===== config.mk =====
export PLATFORM = asap7
export DESIGN_NAME = rst_gate_ctrl
export DESIGN_NICKNAME = d
export VERILOG_FILES = /design/src/rtl/rst_ctrl_pkg.sv /design/src/rtl/rst_gate_timer.sv /design/src/rtl/rst_gate_ctrl.sv
export SDC_FILE = /design/constraint.sdc
export NUM_CORES = 1
export LEC_CHECK = 0
export ABC_AREA = 1
export BUFFER_PORTS_ARGS = -buffer_cell BUFx4_ASAP7_75t_R
export CORE_ASPECT_RATIO = 2
export CORE_MARGIN = 1
export CORE_UTILIZATION = 45
export CORNER = WC
export DETAILED_ROUTE_END_ITERATION = 6
export GPL_ROUTABILITY_DRIVEN = 0
export GPL_TIMING_DRIVEN = 0
export PLACE_DENSITY = 0.75
export SLEW_MARGIN = 5
export SYNTH_ARGS = -nofsm -noshare
export SYNTH_HDL_FRONTEND = slang
export SYNTH_SLANG_ARGS = --single-unit

===== constraint.sdc =====
# times in ps, capacitances in fF
create_clock -name clk -period 810 [get_ports clk]
set_input_delay 40.5 -clock clk [delete_from_list [all_inputs] [get_ports clk]]
set_output_delay 40.5 -clock clk [all_outputs]
set_load 2 [all_outputs]

===== src/rtl/rst_ctrl_pkg.sv =====
// Shared types and constants for the gated-reset initiator and its timers.
package rst_ctrl_pkg;

  typedef enum logic [1:0] {
    ST_IDLE    = 2'd0,
    ST_ASSERT  = 2'd1,
    ST_WAIT_OK = 2'd2
  } state_e;

  localparam int DEF_PULSE_LEN = 16;
  localparam int DEF_TIMEOUT   = 64;

  // Bits needed to hold 0..n-1, never less than one.
  function automatic int cnt_w(input int n);
    int w;
    w = $clog2(n);
    return (w < 1) ? 1 : w;
  endfunction

endpackage


===== src/rtl/rst_gate_timer.sv =====
// Loadable down-counter with a zero flag; load has priority over decrement.
module rst_gate_timer #(
  parameter int W = 4
) (
  input  logic         clk,
  input  logic         rst,
  input  logic         load,
  input  logic [W-1:0] load_val,
  input  logic         en,
  output logic [W-1:0] cnt,
  output logic         zero
);

  logic [W-1:0] cnt_q;
  logic [W-1:0] cnt_d;

  always_comb begin
    cnt_d = cnt_q;
    if (load) begin
      cnt_d = load_val;
    end else if (en && (cnt_q != '0)) begin
      cnt_d = cnt_q - 1'b1;
    end
  end

  always_ff @(posedge clk) begin
    if (rst) begin
      cnt_q <= '0;
    end else begin
      cnt_q <= cnt_d;
    end
  end

  assign cnt  = cnt_q;
  assign zero = (cnt_q == '0);

endmodule


===== src/rtl/rst_gate_ctrl.sv =====
// Gated-reset initiator: collects requests, holds gated low for PULSE_LEN cycles,
// then waits for the downstream synchronizer's rstn_ok with a timeout.
module rst_gate_ctrl
  import rst_ctrl_pkg::*;
#(
  parameter int NUM_SRC   = 2,
  parameter int PULSE_LEN = DEF_PULSE_LEN,
  parameter int TIMEOUT   = DEF_TIMEOUT,
  parameter int CNT_W     = 8
) (
  input  logic               clk,
  input  logic               rst,
  input  logic [NUM_SRC-1:0] req,
  input  logic [NUM_SRC-1:0] src_en,
  input  logic               rstn_ok,
  output logic               gated,
  output logic               busy,
  output logic               done,
  output logic               timeout_err,
  output logic [NUM_SRC-1:0] cause,
  output logic [CNT_W-1:0]   rst_count
);

  localparam int PW = cnt_w(PULSE_LEN);
  localparam int TW = cnt_w(TIMEOUT);
  localparam logic [PW-1:0] PULSE_LOAD = PW'(PULSE_LEN - 1);
  localparam logic [TW-1:0] TMO_LOAD   = TW'(TIMEOUT - 1);

  state_e             state_q, state_d;
  logic               gated_q, gated_d;
  logic               busy_q, busy_d;
  logic               done_q, done_d;
  logic               err_q, err_d;
  logic               pending_q, pending_d;
  logic [NUM_SRC-1:0] cause_q, cause_d;
  logic [CNT_W-1:0]   count_q, count_d;

  logic [NUM_SRC-1:0] ereq;
  logic               trig;
  logic               pend_now;
  logic               p_load, p_zero;
  logic               t_load, t_zero;
  logic [PW-1:0]      p_cnt;
  logic [TW-1:0]      t_cnt;

  assign ereq = req & src_en;
  assign trig = |ereq;

  rst_gate_timer #(.W(PW)) u_pulse_timer (
    .clk      (clk),
    .rst      (rst),
    .load     (p_load),
    .load_val (PULSE_LOAD),
    .en       (state_q == ST_ASSERT),
    .cnt      (p_cnt),
    .zero     (p_zero)
  );

  rst_gate_timer #(.W(TW)) u_tmo_timer (
    .clk      (clk),
    .rst      (rst),
    .load     (t_load),
    .load_val (TMO_LOAD),
    .en       (state_q == ST_WAIT_OK),
    .cnt      (t_cnt),
    .zero     (t_zero)
  );

  always_comb begin
    state_d   = state_q;
    gated_d   = gated_q;
    done_d    = 1'b0;
    err_d     = 1'b0;
    pending_d = pending_q;
    cause_d   = cause_q;
    count_d   = count_q;
    p_load    = 1'b0;
    t_load    = 1'b0;
    pend_now  = pending_q | trig;
    case (state_q)
      ST_IDLE: begin
        gated_d   = 1'b1;
        pending_d = 1'b0;
        if (trig) begin
          state_d = ST_ASSERT;
          gated_d = 1'b0;
          cause_d = ereq;
          p_load  = 1'b1;
        end
      end
      ST_ASSERT: begin
        if (trig) begin
          cause_d = cause_q | ereq;
          p_load  = 1'b1;
        end else if (p_zero) begin
          state_d = ST_WAIT_OK;
          gated_d = 1'b1;
          t_load  = 1'b1;
        end
      end
      ST_WAIT_OK: begin
        cause_d   = cause_q | ereq;
        pending_d = pend_now;
        // rstn_ok takes precedence over a same-cycle expiry.
        if (rstn_ok || t_zero) begin
          if (rstn_ok) begin
            done_d  = 1'b1;
            count_d = (count_q == '1) ? count_q : count_q + 1'b1;
          end else begin
            err_d = 1'b1;
          end
          pending_d = 1'b0;
          if (pend_now) begin
            state_d = ST_ASSERT;
            gated_d = 1'b0;
            p_load  = 1'b1;
          end else begin
            state_d = ST_IDLE;
          end
        end
      end
      default: begin
        state_d = ST_IDLE;
        gated_d = 1'b1;
      end
    endcase
    busy_d = (state_d != ST_IDLE);
  end

  always_ff @(posedge clk) begin
    if (rst) begin
      state_q   <= ST_IDLE;
      gated_q   <= 1'b1;
      busy_q    <= 1'b0;
      done_q    <= 1'b0;
      err_q     <= 1'b0;
      pending_q <= 1'b0;
      cause_q   <= '0;
      count_q   <= '0;
    end else begin
      state_q   <= state_d;
      gated_q   <= gated_d;
      busy_q    <= busy_d;
      done_q    <= done_d;
      err_q     <= err_d;
      pending_q <= pending_d;
      cause_q   <= cause_d;
      count_q   <= count_d;
    end
  end

  assign gated       = gated_q;
  assign busy        = busy_q;
  assign done        = done_q;
  assign timeout_err = err_q;
  assign cause       = cause_q;
  assign rst_count   = count_q;

endmodule


==> results.json, run 1 <==
{
  "core_area_um2": 48.3,
  "setup_tns_ps": 0,
  "worst_r2r_startpoint": "rst_count[0]",
  "ant_nets": 0,
  "tightest_slew_ps": 109,
  "die_w_um": 7.03,
  "synth_cell_types": 27,
  "critPathLaunch": "rst_count[0]",
  "leakagePower_nw": 359,
  "cp_max_fo": 6,
  "synth_cells": 180,
  "regToRegEndpoint": "rst_count[5]",
  "fmax_ghz": 2.62,
  "nets": 213,
  "setup.worst_path.start_class": "flip-flop",
  "cts_root_buf": "BUFx2",
  "hp-class": "in -> reg",
  "p_int_uw": 46.9,
  "critPathRequiredTime_ps": 867,
  "reg2reg_slack_ps": 428,
  "viasPerCell": 5.12,
  "place_inst": 271,
  "grt_pass1_wl_um": 615,
  "crit_end": "rst_count[5]",
  "cap_violations": 0,
  "stdcell_count": 277,
  "r2r.worst_path.cells": 6,
  "antenna_cells": 0,
  "gr-total-overflow": 0,
  "vias": 1419,
  "synth_nets": 187,
  "avgSynthCellArea_um2": 0.127,
  "multi_input_comb_area_um2": 13.0,
  "pwr-share-clk": 0.246,
  "grt_max_degree": 16,
  "drc": 0,
  "numPortBuffers": 19,
  "cts_tree": "built",
  "synth.cell_area_um2": 22.8,
  "htree_levels": 1,
  "worstSkewPairLatency_ps": 76,
  "numCtsBuffers": 3,
  "finalClockSkew_ps": 8.02,
  "dp_hpwl_um": 294,
  "pwr-share-seq": 0.527,
  "power_switching_share": 0.272,
  "fin_ws_ps": 428,
  "fin_crit_sh": 0.472,
  "initial_core_util": 0.472,
  "slew_headroom": 0.658,
  "wl_m2_um": 115,
  "routed_wirelength_um": 344,
  "ir_drop_uv": 1090,
  "area_growth_pct": 20.2,
  "grt_usage": 0.0550,
  "drt_iter0_drc": 30,
  "yosysWarningCount": 1,
  "final_cell_mix": "DFFHQNx1, INVx1, BUFx4",
  "drv_slew": 0,
  "grt_pass1_vias": 1505,
  "rsz0062_at_grt": "false",
  "drive_gt1_frac": 0.385,
  "period_needed_ps": 382,
  "rows": 36,
  "whs_path_depth": 3,
  "die_h_um": 12.1,
  "clock_path_buffers": 2,
  "wl_per_cell_um": 1.24,
  "cts_resized": 0,
  "min-delay-start": "rst",
  "io_pins": 21,
  "fin_util": 0.568,
  "yosysTopAreaCellShare": 0.345,
  "setup_viol": 0,
  "wl_m3_um": 201,
  "power.switching_uw": 17.7,
  "regArea_um2": 7.87,
  "drtPass1Iterations": 2,
  "fill_cells": 284,
  "place_ws_ps": 435,
  "p_per_area_mw_per_mm2": 2370,
  "netlist_top_cells_area": "DFFHQNx1, AOI21x1, NAND2x1, OA21x2, NOR2x2",
  "ys_seq_area_frac": 0.345,
  "async_flop_share": 0,
  "dieArea_um2": 84.9,
  "endpoint_kind": "flip-flop",
  "m4_wirelength_um": 12,
  "cp.arrival_ps": 439,
  "ys_ff_latch": 27,
  "clock_sinks": 27,
  "status": "finished, final reports clean",
  "hold_viol": 0,
  "path_class": "reg -> reg",
  "yosys.area.top_type": "DFFHQNx1",
  "combPwrFrac": 0.226,
  "synth_ff_type": "DFFHQNx1",
  "mostFrequentLayoutCell": "DFFHQNx1",
  "cts.clk_slew.worst_paths_ps": 68
}
-- metrics by stage --
stage / area (µm²) / power [mW] / hold WS, ps
2_1_floorplan: 22.8 / 0.0477 / 44.4
3_3_place_gp: 26.8 / 0.0501 / 77.1
3_5_place_dp: 26.8 / 0.0502 / 77.5
4_1_cts: 27.4 / 0.0656 / 3.87
5_1_grt: 27.4 / 0.0672 / 0.119
6_report: 27.4 / 0.0649 / 4.91
-- metal layers --
layer	GRT usage	vias up	share of wire
M7	0	-	0
M6	0	0	0
M5	0.0240	0	0.038
M4	0.0133	14	0.035
M3	0.134	33	0.58
M2	0.0920	757	0.33
M1	-	615	-
-- sequential cells by signal (all words and copies together), names as in the netlist --
register and flops:
pending_q 1, u_pulse_timer.cnt 4, u_tmo_timer.cnt 6, busy 1, cause 2, rst_count 8
timeout_err 1, done 1, gated 1, state_q 2
-- synth_stat cells (5+ instances only) --
master / number
DFFHQNx1: 27
AND3x1: 7
AOI21x1: 16
NAND2x1: 17
OAI21x1: 7
XOR2x2: 6
OA21x2: 12
AND2x2: 5
INVx1: 22
INVx2: 10
AO21x1: 10
NOR2x2: 7
NOR2x1: 11
-- worst max-delay path: stages (launching register included) --
cell and delay, ps:
DFFHQNx1 129, NOR3x1 50, NAND3x1 34, NOR3x1 31, AOI21x1 62, AOI21x1 36
NOR2x2 19
-- power groups by stage --
stage                     Sequential (mW)  Combinational [mW]  Clock, mW
final                              0.0342              0.0147     0.0160
after global routing               0.0344              0.0154     0.0174
after CTS                          0.0343              0.0148     0.0165
after detailed placement           0.0356              0.0146          0
after global placement             0.0355              0.0146          0
after floorplan                    0.0354              0.0122          0
-- timing repair --
action                    4_1_cts  5_1_grt
hold endpoints to repair        4        0
setup buffers                   0        0
hold buffers                    2        0
-- logic make-up after synthesis --
group | synth area share
DFF | 0.345
and+or+nand+nor | 0.299
xor gates and xnor gates | 0.0499
AOI/OAI and AO/OA | 0.222
buffers and inverters | 0.0844
-- final cells by class --
cell class	instances	share of cell area
multi-input cells	116	0.474
flip-flops and latches	27	0.287
well taps	72	0.0766
repair buffers	21	0.0761
inverters	34	0.0622
clock buffers	4	0.0154
plain buffers	3	0.00798
-- worst min path at each step --
stage | slack [ps] | to
6_report | 5 | busy
5_1_grt | 0.1 | busy
2_1_floorplan | 44 | done
4_1_cts | 4 | busy
3_5_place_dp | 77 | busy
3_3_place_gp | 77 | busy
No activity file was read; power rests on OpenSTA's default activity.
==> run 2: changes to the inputs <==
==> constraint.sdc (replaced) <==
# times in ps, capacitances in fF
create_clock -name clk -period 395 [get_ports clk]
set_input_delay 19.75 -clock clk [delete_from_list [all_inputs] [get_ports clk]]
set_output_delay 19.75 -clock clk [all_outputs]
set_load 2 [all_outputs]
==> results.json, run 2 (same netlist as run 1, synthesis figures left out) <==
{
  "setup.worst_path.start_class": "flip-flop",
  "regArea_um2": 7.87,
  "placed_cell_area_um2": 26.8,
  "power.switching_uw": 36.4,
  "p_int_uw": 96.7,
  "worst_r2r_startpoint": "rst_count[1]",
  "drv_slew": 0,
  "reg2reg_slack_ps": 20,
  "dieArea_um2": 84.9,
  "grt_pass1_wl_um": 617,
  "grt_max_degree": 16,
  "nets": 222,
  "r2r.worst_path.cells": 6,
  "critPathRequiredTime_ps": 451,
  "routed_wirelength_um": 351,
  "slew_headroom": 0.659,
  "post-route-cell-area_um2": 28.1,
  "cts_resized": 0,
  "fin_util": 0.581,
  "wl_m2_um": 117,
  "rows": 36,
  "drive_gt1_frac": 0.411,
  "fill_cells": 273,
  "finalClockSkew_ps": 8.14,
  "viasPerCell": 5.07,
  "gr-total-overflow": 0,
  "pwr-share-clk": 0.245,
  "worst_hold_slack_ps": 4.68,
  "cts_tree": "built",
  "drc": 0,
  "wl_m3_um": 206,
  "largest_register_ffs": 8,
  "pwr-share-seq": 0.525,
  "setup_viol": 0,
  "whs_path_depth": 3,
  "combPwrFrac": 0.229,
  "hold_viol": 0,
  "place_inst": 271,
  "path_class": "reg -> reg",
  "area_growth_pct": 23.1,
  "fmax_ghz": 2.67,
  "worstSkewPairLatency_ps": 76,
  "power_switching_share": 0.273,
  "dp_hpwl_um": 294,
  "die_h_um": 12.1,
  "clock_sinks": 27,
  "p_per_area_mw_per_mm2": 4760,
  "vias": 1449,
  "grt_pass1_vias": 1512,
  "numCtsBuffers": 3,
  "drtPass1Iterations": 2,
  "multi_input_comb_area_um2": 13.0,
  "leakagePower_nw": 370,
  "stdcell_count": 286,
  "rsz0062_at_grt": "false",
  "power_uw": 134,
  "endpoint_kind": "flip-flop",
  "wl_per_cell_um": 1.23,
  "final_cell_mix": "DFFHQNx1, INVx1, BUFx4",
  "m4_wirelength_um": 12,
  "cp_max_fo": 6,
  "tightest_slew_ps": 109,
  "cp.arrival_ps": 431,
  "mostFrequentLayoutCell": "DFFHQNx1",
  "drt_iter0_drc": 31,
  "min_to": "cause[0]",
  "io_pins": 21,
  "fin_ws_ps": 20.1,
  "numPortBuffers": 19,
  "cts_root_buf": "BUFx2",
  "grt_usage": 0.0552,
  "regToRegEndpoint": "rst_count[5]",
  "cap_violations": 0,
  "period_needed_ps": 375,
  "htree_levels": 1,
  "min-delay-start": "req[0]",
  "die_w_um": 7.03,
  "ir_drop_uv": 2240,
  "cts.clk_slew.worst_paths_ps": 68,
  "clock_path_buffers": 2,
  "highest_layer": "M5",
  "initial_core_util": 0.472,
  "setup_tns_ps": 0,
  "core_area_um2": 48.3,
  "fin_crit_sh": 0.949,
  "antenna_cells": 0,
  "status": "finished, final reports clean",
  "place_ws_ps": 20.5,
  "hp-class": "in -> reg",
  "ant_nets": 0
}
## run 2: changes by cell type in the layout (fill, tap and decap cells not counted)
cell,previous run,this run
BUFx2,8,17
## run 2: area by class of cell
cell class / instances / area share
Sequential cell: 27 / 0.281
Buffer: 3 / 0.00779
Tap cell: 72 / 0.0748
Timing Repair Buffer: 30 / 0.0977
Inverter: 34 / 0.0608
Clock buffer: 4 / 0.0151
Multi-Input combinational cell: 116 / 0.463
## run 2: worst max path at each step
stage,startpoint,end
2_1_floorplan,rst_count[0],rst_count[5]
3_3_place_gp,rst_count[0],rst_count[5]
3_5_place_dp,rst_count[0],rst_count[5]
4_1_cts,rst_count[0],rst_count[5]
5_1_grt,rst_count[1],rst_count[5]
6_report,rst_count[1],rst_count[5]
## run 2: repair_timing
item,in CTS,in global routing
setup buffers,0,3
endpoints found under the hold margin,6,2
hold buffers,5,3
setup endpoints to repair,0,1
## run 2: power by group through the flow
| stage | Combinational (mW) | Clock [mW] | Sequential, mW |
|---|---|---|---|
| final | 0.0306 | 0.0328 | 0.0701 |
| after global placement | 0.0296 | 0 | 0.0728 |
| after CTS | 0.0305 | 0.0339 | 0.0702 |
| after detailed placement | 0.0297 | 0 | 0.0728 |
| after global routing | 0.0322 | 0.0356 | 0.0705 |
| after floorplan | 0.0249 | 0 | 0.0726 |
## run 2: critical path, stage by stage, from the launching register on
cell,delay [ps]
DFFHQNx1,121
NOR3x1,51
NAND3x1,34
NOR3x1,31
AOI21x1,62
AOI21x1,36
NOR2x2,19
## run 2: per-layer routing
layer | global-route usage | up-vias
M1 | - | 633
M2 | 0.0906 | 765
M3 | 0.135 | 37
M4 | 0.0143 | 14
M5 | 0.0240 | 0
M6 | 0 | 0
M7 | 0 | -
==> run 3: changes to the inputs <==
--- a/config.mk
+++ b/config.mk
@@ -8,7 +8,7 @@
 export ABC_AREA = 1
 export BUFFER_PORTS_ARGS = -buffer_cell BUFx4_ASAP7_75t_R
 export CORE_ASPECT_RATIO = 2
-export CORE_MARGIN = 1
+export CORE_MARGIN = 1.5
 export CORE_UTILIZATION = 45
 export CORNER = WC
 export DETAILED_ROUTE_END_ITERATION = 6
==> results.json, run 3 (same netlist as run 1, synthesis figures left out) <==
{
  "whs_path_depth": 4,
  "gr-total-overflow": 0,
  "fmax_ghz": 2.64,
  "fin_crit_sh": 0.958,
  "clock_path_buffers": 2,
  "cap_violations": 0,
  "period_needed_ps": 378,
  "cp_max_fo": 8,
  "clock_sinks": 27,
  "grt_max_degree": 16,
  "largest_register_ffs": 8,
  "rsz0062_at_grt": "false",
  "area_growth_pct": 22.8,
  "setup_tns_ps": 0,
  "power_switching_share": 0.277,
  "drv_slew": 0,
  "leakagePower_nw": 369,
  "initial_core_util": 0.472,
  "regArea_um2": 7.89,
  "dp_hpwl_um": 318,
  "path_class": "reg -> reg",
  "min_to": "timeout_err",
  "fill_cells": 265,
  "critPathLaunch": "u_tmo_timer.cnt[0]",
  "finalClockSkew_ps": 9.49,
  "cts_root_buf": "BUFx2",
  "core_area_um2": 48.3,
  "pwr-share-clk": 0.249,
  "rows": 36,
  "grt_pass1_wl_um": 657,
  "cts_tree": "built",
  "viasPerCell": 5.09,
  "numCtsBuffers": 3,
  "wl_per_cell_um": 1.35,
  "worst_r2r_startpoint": "u_tmo_timer.cnt[0]",
  "die_w_um": 8.03,
  "p_per_area_mw_per_mm2": 4800,
  "reg2reg_slack_ps": 17,
  "mostFrequentLayoutCell": "DFFHQNx1",
  "cts.clk_slew.worst_paths_ps": 73,
  "setup_viol": 0,
  "worstSkewPairLatency_ps": 77,
  "drtPass1Iterations": 2,
  "setup.worst_path.start_class": "flip-flop",
  "critPathRequiredTime_ps": 450,
  "power.switching_uw": 37.3,
  "min-delay-start": "rstn_ok",
  "power_uw": 135,
  "ir_drop_uv": 2210,
  "p_int_uw": 96.8,
  "vias": 1450,
  "grt_pass1_vias": 1509,
  "endpoint_kind": "flip-flop",
  "regToRegEndpoint": "gated",
  "status": "finished, final reports clean",
  "drive_gt1_frac": 0.413,
  "numPortBuffers": 19,
  "htree_levels": 1,
  "drt_iter0_drc": 23,
  "multi_input_comb_area_um2": 13.0,
  "grt_usage": 0.0475,
  "nets": 221,
  "antenna_cells": 0,
  "cp.arrival_ps": 434,
  "tightest_slew_ps": 111,
  "final_cell_mix": "DFFHQNx1, INVx1, BUFx4",
  "ant_nets": 0,
  "slew_headroom": 0.654,
  "io_pins": 21,
  "pwr-share-seq": 0.522,
  "combPwrFrac": 0.229,
  "die_h_um": 13.1,
  "dieArea_um2": 105,
  "drc": 0,
  "r2r.worst_path.cells": 7,
  "routed_wirelength_um": 384,
  "hp-class": "in -> reg",
  "hold_viol": 0
}
-- run 3: cell types whose count changed in the layout (fill, tap and decap cells not counted), sizes merged --
cell | previous run | this run
BUF | 37 | 36
-- run 3: cell type report --
class,count,area share
Multi-Input combinational cell,116,0.464
Timing Repair Buffer,29,0.0953
Clock buffer,4,0.0151
Tap cell,72,0.0750
Inverter,34,0.0609
Buffer,3,0.00781
Sequential cell,27,0.282
-- run 3: metrics by stage --
stage | setup slack [ps] | utilization | hold slack, ps | cell area [µm²] | std cells
floorplan | 50.6 | - | 23.7 | 22.8 | 180
global placement | 20.4 | 0.556 | 55.2 | 26.8 | 271
detailed placement | 17.2 | 0.556 | 57.4 | 26.8 | 271
CTS | 9.41 | 0.578 | 4.38 | 27.9 | 284
global route | 1.79 | 0.580 | 4.62 | 28.0 | 285
finish | 16.7 | 0.580 | 7.86 | 28.0 | 285
-- run 3: routing by layer --
metal | routed length (µm) | up-vias | track usage
M1 | - | 630 | -
M2 | 130 | 777 | 0.0801
M3 | 226 | 30 | 0.119
M6 | 0 | 0 | 0
M4 | 13 | 13 | 0.00994
M5 | 13 | 0 | 0.0176
M7 | 0 | - | 0
-- run 3: power groups by stage --
stage | sequential, mW | clock, mW | combinational [mW]
after global placement | 0.0728 | 0 | 0.0298
final | 0.0702 | 0.0335 | 0.0309
after CTS | 0.0702 | 0.0342 | 0.0312
after global routing | 0.0704 | 0.0356 | 0.0327
after detailed placement | 0.0728 | 0 | 0.0299
after floorplan | 0.0726 | 0 | 0.0249
-- run 3: worst max-delay path by stage --
stage	to	slack, ps	cells past startpoint
after floorplan	rst_count[5]	51	6
after global placement	rst_count[5]	20	6
after detailed placement	rst_count[5]	17	6
after CTS	rst_count[5]	9	6
after global routing	rst_count[5]	2	6
final	gated	17	7
-- run 3: critical path: stages (launching register included) --
cell      delay, ps
DFFHQNx1        123
AND2x4           51
AND3x4           41
NOR2x2           32
AND2x4           41
INVx2            10
AO21x2           40
NAND2x2          16
-- run 3: timing repair --
action,4_1_cts,5_1_grt
resized for setup,0,1
endpoints found under the setup margin,0,5
setup buffers,0,1
hold buffers,9,0
hold endpoints to repair,8,0
